[src/rtl/uart_rx.sv]
// 8N1 UART receiver: 2-flop synchroniser, free-running oversample tick, mid-bit sampling FSM,
// and a valid/ready holding register with frame-error pulse and sticky overrun flag.
`timescale 1ns/1ps
module uart_rx #(
  parameter int CLK_FREQ   = 100_000_000,
  parameter int BAUD       = 115200,
  parameter int OVERSAMPLE = 16
) (
  input  logic       clk,
  input  logic       rst,
  input  logic       rx,
  output logic [7:0] rx_data,
  output logic       rx_valid,
  input  logic       rx_ready,
  output logic       frame_err,
  output logic       overrun
);

  localparam int DIV = CLK_FREQ / (BAUD * OVERSAMPLE);
  localparam int TW  = (DIV > 1) ? $clog2(DIV) : 1;
  localparam int SW  = $clog2(OVERSAMPLE);
  localparam logic [TW-1:0] TICK_LAST = TW'(DIV - 1);
  localparam logic [SW-1:0] S_MID     = SW'(OVERSAMPLE / 2 - 1);
  localparam logic [SW-1:0] S_LAST    = SW'(OVERSAMPLE - 1);

  typedef enum logic [1:0] {IDLE, START, DATA, STOP} state_t;

  logic          rx_meta_q, rx_s_q;
  logic [TW-1:0] tcnt_q;
  logic          tick;
  state_t        state_q, state_d;
  logic [SW-1:0] scnt_q, scnt_d;
  logic [2:0]    bitcnt_q, bitcnt_d;
  logic [7:0]    shreg_q, shreg_d;
  logic          armed_q, armed_d;
  logic [7:0]    rx_data_q, rx_data_d;
  logic          rx_valid_q, rx_valid_d;
  logic          frame_err_q, frame_err_d;
  logic          overrun_q, overrun_d;
  logic          stop_sample;

  assign tick = (tcnt_q == TICK_LAST);

  // State register plus all datapath registers
  always_ff @(posedge clk or posedge rst) begin
    if (rst) begin
      rx_meta_q   <= 1'b1;
      rx_s_q      <= 1'b1;
      tcnt_q      <= '0;
      state_q     <= IDLE;
      scnt_q      <= '0;
      bitcnt_q    <= '0;
      shreg_q     <= '0;
      armed_q     <= 1'b0;
      rx_data_q   <= '0;
      rx_valid_q  <= 1'b0;
      frame_err_q <= 1'b0;
      overrun_q   <= 1'b0;
    end else begin
      rx_meta_q   <= rx;
      rx_s_q      <= rx_meta_q;
      tcnt_q      <= tick ? '0 : tcnt_q + TW'(1);
      state_q     <= state_d;
      scnt_q      <= scnt_d;
      bitcnt_q    <= bitcnt_d;
      shreg_q     <= shreg_d;
      armed_q     <= armed_d;
      rx_data_q   <= rx_data_d;
      rx_valid_q  <= rx_valid_d;
      frame_err_q <= frame_err_d;
      overrun_q   <= overrun_d;
    end
  end

  // Next-state logic; armed_q blocks a new start until the line has been seen idle (after break)
  always_comb begin
    state_d  = state_q;
    scnt_d   = scnt_q;
    bitcnt_d = bitcnt_q;
    shreg_d  = shreg_q;
    armed_d  = armed_q;
    if (state_q != IDLE && tick) scnt_d = scnt_q + SW'(1);
    case (state_q)
      IDLE: begin
        scnt_d = '0;
        if (rx_s_q) armed_d = 1'b1;
        if (tick && armed_q && !rx_s_q) state_d = START;
      end
      START: begin
        if (tick && scnt_q == S_MID) begin
          scnt_d = '0;
          if (rx_s_q) begin
            state_d = IDLE;
          end else begin
            bitcnt_d = '0;
            state_d  = DATA;
          end
        end
      end
      DATA: begin
        if (tick && scnt_q == S_LAST) begin
          shreg_d  = {rx_s_q, shreg_q[7:1]};
          bitcnt_d = bitcnt_q + 3'd1;
          if (bitcnt_q == 3'd7) state_d = STOP;
        end
      end
      STOP: begin
        if (tick && scnt_q == S_LAST) begin
          state_d = IDLE;
          if (!rx_s_q) armed_d = 1'b0;
        end
      end
      default: state_d = IDLE;
    endcase
  end

  assign stop_sample = (state_q == STOP) && tick && (scnt_q == S_LAST);

  // Output logic: a new load takes precedence over a same-cycle accept
  always_comb begin
    rx_data_d   = rx_data_q;
    rx_valid_d  = rx_valid_q & ~rx_ready;
    frame_err_d = 1'b0;
    overrun_d   = overrun_q;
    if (stop_sample) begin
      if (rx_s_q) begin
        if (rx_valid_q && !rx_ready) begin
          overrun_d = 1'b1;
        end else begin
          rx_data_d  = shreg_q;
          rx_valid_d = 1'b1;
        end
      end else begin
        frame_err_d = 1'b1;
      end
    end
  end

  assign rx_data   = rx_data_q;
  assign rx_valid  = rx_valid_q;
  assign frame_err = frame_err_q;
  assign overrun   = overrun_q;

endmodule

[config.mk]
export PLATFORM = ihp-sg13g2
export DESIGN_NAME = uart_rx
export DESIGN_NICKNAME = d
export VERILOG_FILES = /design/src/rtl/uart_rx.sv
export SDC_FILE = /design/constraint.sdc
export NUM_CORES = 1
export LEC_CHECK = 0
export BUFFER_PORTS_ARGS = -buffer_cell sg13g2_buf_4
export CAP_MARGIN = 5
export CORE_ASPECT_RATIO = 1.4
export CORE_MARGIN = 20
export CORE_UTILIZATION = 52
export CTS_CLUSTER_DIAMETER = 80
export CTS_CLUSTER_SIZE = 8
export DETAILED_ROUTE_END_ITERATION = 8
export HOLD_SLACK_MARGIN = 0.08
export PLACE_DENSITY = 0.86
export REMOVE_ABC_BUFFERS = 1
export SETUP_SLACK_MARGIN = 0.02
export SYNTH_ARGS = -nofsm -noshare
export SYNTH_HDL_FRONTEND = slang
export SYNTH_SLANG_ARGS = --single-unit
[constraint.sdc]
create_clock -name clk -period 1.3 [get_ports clk]
set_clock_uncertainty 0.15 [all_clocks]
set_input_delay 0.26 -clock clk [delete_from_list [all_inputs] [get_ports clk]]
set_output_delay 0.26 -clock clk [all_outputs]
set_load 0.01 [all_outputs]
# Word-level counts from Yosys, hierarchy flattened

Cells that the tools add are included.

Register bits: 37
Bits of input ports: 4
Output and inout bits: 11

Reductions and logical operators: 20
Muxes and demuxes: 24
Equality and inequality tests: 15
Bitwise logic cells: 3
Add/sub/neg operators: 3

Operator list:

| operator                                      | number |
|---|---|
| inequality test 2 bit, second input constant  | 8 |
| 2-to-1 mux 2 bit                              | 6 |
| 2-to-1 mux 3 bit                              | 3 |
| logical AND 1 bit                             | 8 |
| 2-to-1 mux 1 bit                              | 8 |
| 2-to-1 mux 4 bit                              | 2 |
| case mux 2 bit (4 select lines)               | 1 |
| case mux 4 bit (2 select lines)               | 1 |
| AND reduction 4 bit                           | 2 |
| adder 6 x 1 -> 6 bit, second input constant   | 1 |
| == test 6 bit, second input constant          | 1 |
| 2-to-1 mux 6 bit                              | 1 |
| case mux 3 bit (2 select lines)               | 1 |
| AND reduction 3 bit                           | 2 |
| nonzero test 2 bit                            | 3 |
| AND reduction 5 bit                           | 1 |
| adder 4 x 1 -> 4 bit, second input constant   | 1 |
| == test 2 bit, second input constant          | 2 |
| == test 4 x 3 -> 1 bit, second input constant | 1 |
| == test 4 bit, second input constant          | 1 |
| adder 3 x 1 -> 3 bit, second input constant   | 1 |
| == test 3 bit, second input constant          | 1 |
| == test 2 x 1 -> 1 bit, second input constant | 1 |
| logical NOT 1 bit                             | 2 |
| 5 further kinds                               | 6 |

# Depth between registers and ports, before layout

Gate-level depths: netlist (run 1).

Word-level depth: 5
Depth in mapped cells: 7
Gate-level depth less buffers: 5

# Worst setup path before layout (run 1)

OpenSTA, ideal clock, no wires.

Path kind: flip-flop to flip-flop
From: register tcnt_q[1]
To: register overrun_q (netlist: overrun)
Buffers on the path: 0
Library setup time: 0.115 ns
Cell stages (with the launch flop): 6
Arrival: 0.975 ns
Period minus slack after synthesis: 1.240 ns
Setup slack: 0.060 ns
Path through: dfrbpq_1 -> nand2b_2 -> nor4_2 -> nand4_1 -> nor3_1 -> or2_1

Cells in the longest elaborated chain, start to end: 4

RTL lines:

| what                           | line | source |
|---|---|---|
| start, declared                | 29   | `logic [TW-1:0] tcnt_q;` |
| start signal, assigned         | 62   | `tcnt_q <= tick ? '0 : tcnt_q + TW'(1);` |
| == test 6 bit                  | 42   | `assign tick = (tcnt_q == TICK_LAST);` |
| logical AND 1 bit (2 in a row) | 117  | `assign stop_sample = (state_q == STOP) && tick && (scnt_q == S_LAST);` |
| AND reduction 3 bit (no line)  | --   |  |
| end signal, assigned           | 71   | `overrun_q <= overrun_d;` |
| end, declared                  | 39   | `logic overrun_q, overrun_d;` |

Every way passes these cells.
A chain may end at the register's enable or synchronous reset.

# Worst setup path in the final report (run 1)

From: register scnt_q[0]
To: register armed_q

Cells in the longest elaborated chain, start to end: 4

RTL lines:

| what                            | line | source |
|---|---|---|
| start, declared                 | 32   | `logic [SW-1:0] scnt_q, scnt_d;` |
| start signal, assigned          | 64   | `scnt_q <= scnt_d;` |
| == test 4 bit                   | 108  | `if (tick && scnt_q == S_LAST) begin` |
| logical AND 1 bit               | 108  |  |
| inequality test 2 bit (no line) | --   |  |
| AND reduction 4 bit (no line)   | --   |  |
| end signal, assigned            | 67   | `armed_q <= armed_d;` |
| end, declared                   | 35   | `logic armed_q, armed_d;` |

Every way passes these cells.

==> results.cfg, run 1 <==
[die]
dieArea_mm2 = 0.0133
die_y_um = 129
start_util_pct = 55.9
core_area_mm2 = 0.00523
top_level_ports = 15
num_rows = 22
tap_cells = 0
die_w_um = 103

[setup_path]
start_kind = register
slowest_delay_ps = 230
path_delay_family = simple AND/OR/NAND/NOR gates
cp_num_buf_inv = 1
critical_path_arrival_ps = 1230
cpMaxStageDelayCell = nor4_2
end_kind = register
cp_cell_sequence = nand4_1 -> nor4_2 -> nand4_1 -> buf_2 -> nand2_2 -> a21oi_2
path_max_fanout = 4
cp.required_ps = 1240
cp_common_cell = nand4_1
crit_type = reg -> reg

[global_route]
grt_max_degree = 9
grt_pass1_vias = 1145
grt_pass1_wl_mm = 6.90
track_usage_pct = 4.85
grt_antenna_before_repair = 0
gr-total-overflow = 0

[final_layout]
syn_to_final_growth_pct = 19.2
drive_gt1_share_pct = 19.8
fillers = 242
antenna-diode-count = 0
fin_nets = 190
multi_input_area_mm2 = 0.00105
ff_latch_area_mm2 = 0.00182

[sta]
maxSlewHeadroom_pct = 90.7
layout_min_cycle_time_ps = 1290
hold_violations = 0
min_period_over_period_pct = 99.0
drv_fanout = 0
totalNegativeSetupSlack_ps = 0
timing.final.max_slew_violations = 0
rsz0062_at_grt = yes
setup-violations-final = 0
fmax_ghz = 0.777
max_slew.worst_pin.slew_ps = 232

[synthesis]
yosysSeqAreaShare_pct = 62.0
synth_area_mm2 = 0.00292
syn_inst = 140
ys_warn_count = 1
synth_top_cells_by_area = dfrbpq_1, mux2_1, nand2_1, o21ai_1, xor2_1
ys_types = 27
synth_top_area_share_pct = 62.0
synth_seq_cells = 37
synthFlopType = dfrbpq_1
synth_area_leader_cell = dfrbpq_1
syn_avg_cell_area_um2 = 20.9

[clocking]
cts_buffer_depth = 2
tritoncts = done
numCtsBuffers = 9
cts.htree.levels = 3
clkTransAtPathRegs_ps = 40
cts_sinks = 37
cts-root-buf = buf_4
insertion_delay_ps = 220

[flow_run]
cap_violations = 0

[routing]
drc = 0
antenna_left = 0
routed-wl-metal4_um = 129
wl_metal2_mm = 2.55
vias_per_cell = 6.09
vias = 1139
drt_iter0_drc = 50
wl_metal3_mm = 1.60
routed_wl_mm = 4.28
drt-wirelength-per-cell_um = 22.9
dr.pass1.iters = 4

[power]
p_clk_share_pct = 24.9
p_seq_share_pct = 73.7
ir_drop_v = 0.00313
switching_power_uw = 273
p_leak_nw = 133
swShare_pct = 13.2
pwr_density_cell_mw_per_mm2 = 593
p_int_mw = 1.79
power_mw = 2.07
p_comb_share_pct = 1.4

[placed_design]
place_congestion = 0.480
hpwl_mm = 3.24
io_buffers = 14

[status]
status = complete, no violations

[hold_path]
hp-class = in -> reg
==> cells in the mapped netlist, types with 2 or more instances <==
| cell type | count |
|---|---|
| a21oi_1 | 5 |
| a22oi_1 | 2 |
| and2_1 | 3 |
| buf_1 | 2 |
| buf_2 | 2 |
| dfrbpq_1 | 37 |
| inv_1 | 5 |
| mux2_1 | 15 |
| nand2_1 | 14 |
| nand2b_1 | 2 |
| nand3_1 | 7 |
| nand4_1 | 3 |
| nor2_1 | 9 |
| nor2b_1 | 3 |
| nor3_1 | 3 |
| o21ai_1 | 10 |
| xnor2_1 | 4 |
| xor2_1 | 5 |
==> registers in the layout, indices dropped and copies added, names as in the netlist, 2 cells and up <==
| name | flops |
|---|---|
| state_q | 2 |
| tcnt_q | 6 |
| bitcnt_q | 3 |
| shreg_q | 8 |
| rx_data | 8 |
| scnt_q | 4 |
==> layout by cell type (no fill, tap or decap), drive strengths merged, types with 2 or more instances in the layout <==
master and count:
nor4 2, nor2b 3, o21ai 10, mux2 15, xor2 5, nor3 4, a21oi 5, buf 47
nand2b 3, a22oi 2, xnor2 4, dlygate4sd3 2, nor2 9, nand2 14, and2 3, nand4 3
dfrbpq 37, nand3 7, inv 8
==> what timing repair did <==
item                       CTS  global route
pin swaps                    2             4
hold endpoints to repair     2             0
gates resized for setup      0            10
gates cloned                 0             0
setup buffers                1             2
hold buffers                 2             0
setup endpoints to repair   10            21
==> power by group through the flow <==
stage	clock [mW]	combinational (mW)	sequential (mW)
2_1_floorplan	0	0.0121	1.54
3_3_place_gp	0	0.0249	1.54
3_5_place_dp	0	0.0259	1.54
4_1_cts	0.524	0.0299	1.52
5_1_grt	0.550	0.0327	1.52
6_report	0.514	0.0293	1.52
==> routing by layer <==
layer | vias to the layer above | part of all wire [%] | track usage (%)
Metal1 | 603 | - | -
Metal2 | 508 | 60 | 14.0
Metal3 | 28 | 37 | 6.54
Metal4 | 0 | 3.0 | 0
Metal5 | - | 0 | 0
==> logic make-up after synthesis <==
| family | share of synthesized area [%] |
|---|---|
| muxes | 9.31 |
| DFF | 62.0 |
| xor gates and xnor gates | 4.47 |
| AOI/OAI and AO/OA | 5.40 |
| buffers and inverters | 2.55 |
| and+or+nand+nor | 16.3 |
==> final cells by class <==
| cell class | count | share of cell area (%) |
|---|---|---|
| inverter | 5 | 0.781 |
| multi-input combinational | 93 | 30.1 |
| clock buffer | 9 | 3.75 |
| timing repair buffer | 40 | 12.8 |
| clock inverter | 3 | 0.469 |
| sequential | 37 | 52.2 |
==> worst register-to-register path: stages, from the launching register on <==
cell and delay [ps]:
dfrbpq_2 200, nand4_1 160, nor4_2 230, nand4_1 200, buf_2 130, nand2_2 40, a21oi_2 50
==> worst paths after layout <==
path	slack, ps	cells after the start	endpoint	from
worst max-delay path	10	6	armed_q	scnt_q[0]
worst min-delay path	130	3	rx_valid	rx_ready
worst max register to register	10	6	armed_q	scnt_q[0]
worst min register to register	170	1	overrun	overrun
max in group asynchronous	530	3	tcnt_q[3]	rst
min in group asynchronous	330	3	rx_data[4]	rst
==> through the flow <==
| step | util [%] | cell area (um^2) | hold slack [ps] | cells | worst slack, ps |
|---|---|---|---|---|---|
| floorplan | - | 2880 | 33.6 | 135 | -133 |
| global placement | 61.9 | 3240 | 35.0 | 170 | 58.3 |
| detailed placement | 61.9 | 3240 | 37.7 | 170 | 15.2 |
| CTS | 65.5 | 3430 | 128 | 185 | 17.2 |
| global route | 66.7 | 3490 | 145 | 187 | -71.3 |
| finish | 66.7 | 3490 | 134 | 187 | 13.1 |
(Power assumes the default switching activity.)
==> run 2: changes to the inputs <==
--- a/config.mk
+++ b/config.mk
@@ -5,16 +5,16 @@
 export SDC_FILE = /design/constraint.sdc
 export NUM_CORES = 1
 export LEC_CHECK = 0
-export BUFFER_PORTS_ARGS = -buffer_cell sg13g2_buf_4
 export CAP_MARGIN = 5
 export CORE_ASPECT_RATIO = 1.4
 export CORE_MARGIN = 20
-export CORE_UTILIZATION = 52
+export CORE_UTILIZATION = 54
 export CTS_CLUSTER_DIAMETER = 80
 export CTS_CLUSTER_SIZE = 8
 export DETAILED_ROUTE_END_ITERATION = 8
+export DONT_BUFFER_PORTS = 1
 export HOLD_SLACK_MARGIN = 0.08
-export PLACE_DENSITY = 0.86
+export PLACE_DENSITY = 0.85
 export REMOVE_ABC_BUFFERS = 1
 export SETUP_SLACK_MARGIN = 0.02
 export SYNTH_ARGS = -nofsm -noshare
==> run 2 against run 1 <==
Count of clock-buffer cells in the layout unchanged. Wire length down 2.2%. Utilization down 2.0 points. Final area fell by 4.5%. Critical endpoint unchanged.
==> results.cfg, run 2 (synthesis gave the netlist of run 1 again) <==
[die]
top_level_ports = 15
core_area_mm2 = 0.00515
num_rows = 22
tap_cells = 0
die_w_um = 102
die_y_um = 127
start_util_pct = 56.8
dieArea_mm2 = 0.0130

[sta]
maxSlewHeadroom_pct = 91.9
rsz0062_at_grt = yes
layout_min_cycle_time_ps = 1270
worst_slack_ps = 29.8
whs_ps = 171
timing.final.max_slew_violations = 0
setup-violations-final = 0
min_period_over_period_pct = 97.7
max_slew.worst_pin.slew_ps = 204
drv_fanout = 0
hold_violations = 0
fmax_ghz = 0.787

[clocking]
insertion_delay_ps = 220
numCtsBuffers = 9
tritoncts = done
clkTransAtPathRegs_ps = 40
cts-root-buf = buf_4
cts.htree.levels = 3
cts_buffer_depth = 2
cts_sinks = 37

[routing]
wl_metal2_mm = 2.56
drt-wirelength-per-cell_um = 23.8
routed-wl-metal4_um = 127
drt_iter0_drc = 69
vias = 1093
wl_metal3_mm = 1.50
antenna_left = 0
routed_wl_mm = 4.19
vias_per_cell = 6.21
drc = 0
dr.pass1.iters = 5

[setup_path]
cp.required_ps = 1250
crit_type = reg -> reg
r2r-end = armed_q
path_max_fanout = 3
critical_path_arrival_ps = 1220
rr_startpoint = tcnt_q[0]
start_kind = register
r2r_setup_slack_ps = 30
end_kind = register
reg2reg_depth = 6

[power]
pwr_density_cell_mw_per_mm2 = 616
p_leak_nw = 133
ir_drop_v = 0.00454
power_mw = 2.05

[final_layout]
fin_nets = 179
final_common_cell = dfrbpq_1
layout_common_cells = dfrbpq_1, buf_1, mux2_1
fillers = 236
drive_gt1_share_pct = 14.2
syn_to_final_growth_pct = 13.8
antenna-diode-count = 0

[global_route]
track_usage_pct = 4.76
gr-total-overflow = 0
grt_pass1_vias = 1063
grt_antenna_before_repair = 0
grt_max_degree = 9
grt_pass1_wl_mm = 6.57

[status]
status = complete, no violations

[placed_design]
io_buffers = 0
dp_slack_ps = 28.4
place_congestion = 0.470
hpwl_mm = 3.05

[hold_path]
hp-class = in -> async

[flow_run]
cap_violations = 0
==> run 2: cell types whose count changed in the layout (fill, tap and decap cells not counted) <==
| cell | delta |
|---|---|
| nor4_1 | -1 |
| nor3_1 | -1 |
| nor2b_2 | +1 |
| nor2b_1 | -1 |
| buf_2 | +1 |
| dfrbpq_1 | +1 |
| nor4_2 | +1 |
| dfrbpq_2 | -1 |
| buf_1 | +2 |
| buf_4 | -15 |
| nor3_2 | +1 |
| dlygate4sd3_1 | +1 |
==> run 2: what timing repair did <==
action	CTS	global route
pin swaps	1	6
endpoints found under the setup margin	2	25
setup buffers	0	5
gates resized for setup	0	10
gates cloned	0	0
endpoints found under the hold margin	3	0
hold buffers	3	0
==> run 2: per-layer routing <==
| metal | vias to the layer above | global-route usage [%] | part of all wire, % |
|---|---|---|---|
| Metal5 | - | 0 | 0 |
| Metal4 | 0 | 0 | 3.0 |
| Metal3 | 28 | 6.16 | 36 |
| Metal2 | 481 | 14.1 | 61 |
| Metal1 | 584 | - | - |
==> run 2: worst max-delay path by stage <==
stage | start | cells after the start | to | slack, ps
6_report | tcnt_q[0] | 6 | armed_q | 30
3_3_place_gp | scnt_q[0] | 5 | overrun | 70
3_5_place_dp | scnt_q[0] | 5 | overrun | 30
2_1_floorplan | tcnt_q[1] | 4 | rx_data[0] | -130
5_1_grt | tcnt_q[0] | 6 | armed_q | -30
4_1_cts | scnt_q[0] | 6 | bitcnt_q[2] | 10
==> run 2: cell type report <==
cell class	count	area [um^2]	share of cell area (%)
inverters	5	27.2	0.818
multi-input cells	93	1070	32.2
flip-flops and latches	37	1820	54.6
repair buffers	29	267	8.02
clock inverters	3	16.3	0.491
clock buffers	9	131	3.93
==> run 2: worst max-delay path, stage by stage, from the launching register on <==
cell	delay, ps
dfrbpq_2	200
nand4_1	200
nor4_2	180
nand4_1	190
buf_1	130
nand2_2	50
a21oi_2	50
==> run 2: power breakdown <==
part | switching (mW) | internal, mW
clock network | 0.236 | 0.260
registers | 0.00128 | 1.52
logic | 0.0180 | 0.0123
total | 0.256 | 1.80
==> run 2: through the flow <==
| step | cells | util [%] | instance area [um^2] | TNS [ps] |
|---|---|---|---|---|
| 4_1_cts | 172 | 63.2 | 3250 | 0 |
| 2_1_floorplan | 135 | - | 2880 | -1060 |
| 3_3_place_gp | 157 | 59.4 | 3060 | 0 |
| 3_5_place_dp | 157 | 59.4 | 3060 | 0 |
| 5_1_grt | 176 | 64.6 | 3330 | -51.9 |
| 6_report | 176 | 64.6 | 3330 | 0 |
==> run 3: changes to the inputs <==
--- a/config.mk
+++ b/config.mk
@@ -6,15 +6,15 @@
 export NUM_CORES = 1
 export LEC_CHECK = 0
 export CAP_MARGIN = 5
-export CORE_ASPECT_RATIO = 1.4
 export CORE_MARGIN = 20
-export CORE_UTILIZATION = 54
+export CORE_UTILIZATION = 56
+export CTS_BUF_LIST = sg13g2_buf_8
 export CTS_CLUSTER_DIAMETER = 80
 export CTS_CLUSTER_SIZE = 8
 export DETAILED_ROUTE_END_ITERATION = 8
 export DONT_BUFFER_PORTS = 1
 export HOLD_SLACK_MARGIN = 0.08
-export PLACE_DENSITY = 0.85
+export PLACE_DENSITY = 0.88
 export REMOVE_ABC_BUFFERS = 1
 export SETUP_SLACK_MARGIN = 0.02
 export SYNTH_ARGS = -nofsm -noshare
==> run 3 against run 2 <==
Sequential power about the same. Fmax down 0.56%. Sequential share of layout area down 1.8 points. Register-to-register slack about the same.
==> results.cfg, run 3 (synthesis gave the netlist of run 1 again) <==
[die]
start_util_pct = 59.7
num_rows = 18
die_w_um = 112
dieArea_mm2 = 0.0126
tap_cells = 0
core_area_mm2 = 0.00490
top_level_ports = 15
die_y_um = 112

[sta]
rsz0062_at_grt = yes
drv_fanout = 0
maxSlewHeadroom_pct = 90.7
whs_ps = 108
hold_violations = 0
layout_min_cycle_time_ps = 1280
min_period_over_period_pct = 98.3
timing.final.max_slew_violations = 0
setup-violations-final = 0
fmax_ghz = 0.783
max_slew.worst_pin.slew_ps = 233
totalNegativeSetupSlack_ps = 0

[final_layout]
final_common_cell = dfrbpq_1
syn_to_final_growth_pct = 18.0
drive_gt1_share_pct = 14.2
antenna-diode-count = 0
fin_nets = 186
fillers = 197
finalInstanceArea_mm2 = 0.00345
layout_common_cells = dfrbpq_1, buf_1, mux2_1

[power]
swShare_pct = 13.2
p_comb_share_pct = 1.2
switching_power_uw = 313
power_mw = 2.36
p_leak_nw = 117
pwr_density_cell_mw_per_mm2 = 686
p_int_mw = 2.05
p_clk_share_pct = 34.2
p_seq_share_pct = 64.7
ir_drop_v = 0.00287

[placed_design]
io_buffers = 0
place_congestion = 0.458
hpwl_mm = 3.14
place_area_mm2 = 0.00303

[clocking]
clkTransAtPathRegs_ps = 30
cts.htree.levels = 3
cts_buffer_depth = 2
tritoncts = done
cts_sinks = 37
insertion_delay_ps = 170
cts-root-buf = buf_8
numCtsBuffers = 9

[global_route]
use_metal4_pct = 0.233
track_usage_pct = 5.61
grt_antenna_before_repair = 0
use_metal2_pct = 15.5
grt_max_degree = 9
gr-total-overflow = 0
grt.busiest_layer = Metal2
grtUsagemetal3_pct = 7.79
grt_pass1_vias = 1179
grt_pass1_wl_mm = 7.51

[routing]
vias = 1169
dr.pass1.iters = 4
routed_wl_mm = 4.75
vias_per_cell = 6.39
drt_iter0_drc = 103
drc = 0
antenna_left = 0
drt-wirelength-per-cell_um = 26.0

[setup_path]
crit_type = reg -> reg
path_max_fanout = 8
critical_path_arrival_ps = 1170
start_kind = register
cp.required_ps = 1200
end_kind = register

[flow_run]
cap_violations = 0

[hold_path]
hp-class = reg -> reg

[status]
status = complete, no violations
==> run 3: cell count changes in the layout (fill, tap and decap cells not counted), sizes merged <==
cell         delta
dlygate4sd3     -1
buf             +8
==> run 3: through the flow <==
step | utilization, % | cells | setup slack [ps]
2_1_floorplan | - | 135 | -133
3_3_place_gp | 61.9 | 154 | 61.2
3_5_place_dp | 61.9 | 154 | -6.85
4_1_cts | 67.7 | 171 | 33.3
5_1_grt | 70.4 | 183 | -50.4
6_report | 70.4 | 183 | 22.7
==> run 3: final timing paths <==
kind	start	endpoint	slack, ps	cells past startpoint
max	scnt_q[0]	rx_data[7]	20	5
min	tcnt_q[0]	tcnt_q[0]	110	1
max reg2reg	scnt_q[0]	rx_data[7]	20	5
min reg2reg	tcnt_q[0]	tcnt_q[0]	110	1
max in group asynchronous	rst	rx_data[0]	510	2
min in group asynchronous	rst	rx_data[3]	190	1
==> run 3: cell type report <==
type | instances | area (um^2) | area share [%]
clock inverter | 3 | 16.3 | 0.473
clock buffer | 9 | 212 | 6.15
multi-input combinational | 93 | 1040 | 30.2
timing repair buffer | 36 | 330 | 9.57
inverter | 5 | 27.2 | 0.789
sequential | 37 | 1820 | 52.8
==> run 3: routing by layer <==
metal / wire length (um) / up-vias
Metal1: - / 599
Metal5: 0 / -
Metal2: 2730 / 535
Metal4: 246 / 0
Metal3: 1770 / 35
==> run 3: repair_timing <==
action | CTS | global route
pin swaps | 3 | 6
setup buffers | 3 | 12
resized for setup | 1 | 13
gates cloned | 0 | 0
hold buffers | 2 | 0
setup endpoints to repair | 10 | 26
hold endpoints to repair | 2 | 0
==> run 3: power by group through the flow <==
stage	Combinational [mW]	Clock (mW)	Sequential [mW]
after CTS	0.0279	0.821	1.53
final	0.0274	0.808	1.53
after detailed placement	0.0241	0	1.54
after global routing	0.0301	0.860	1.53
after floorplan	0.0121	0	1.54
after global placement	0.0228	0	1.54
==> run 3: critical path, stage by stage (launching register included) <==
cell and delay (ps):
dfrbpq_2 190, nand4_1 160, nor4_2 200, nand3_1 190
buf_8 140, mux2_1 140
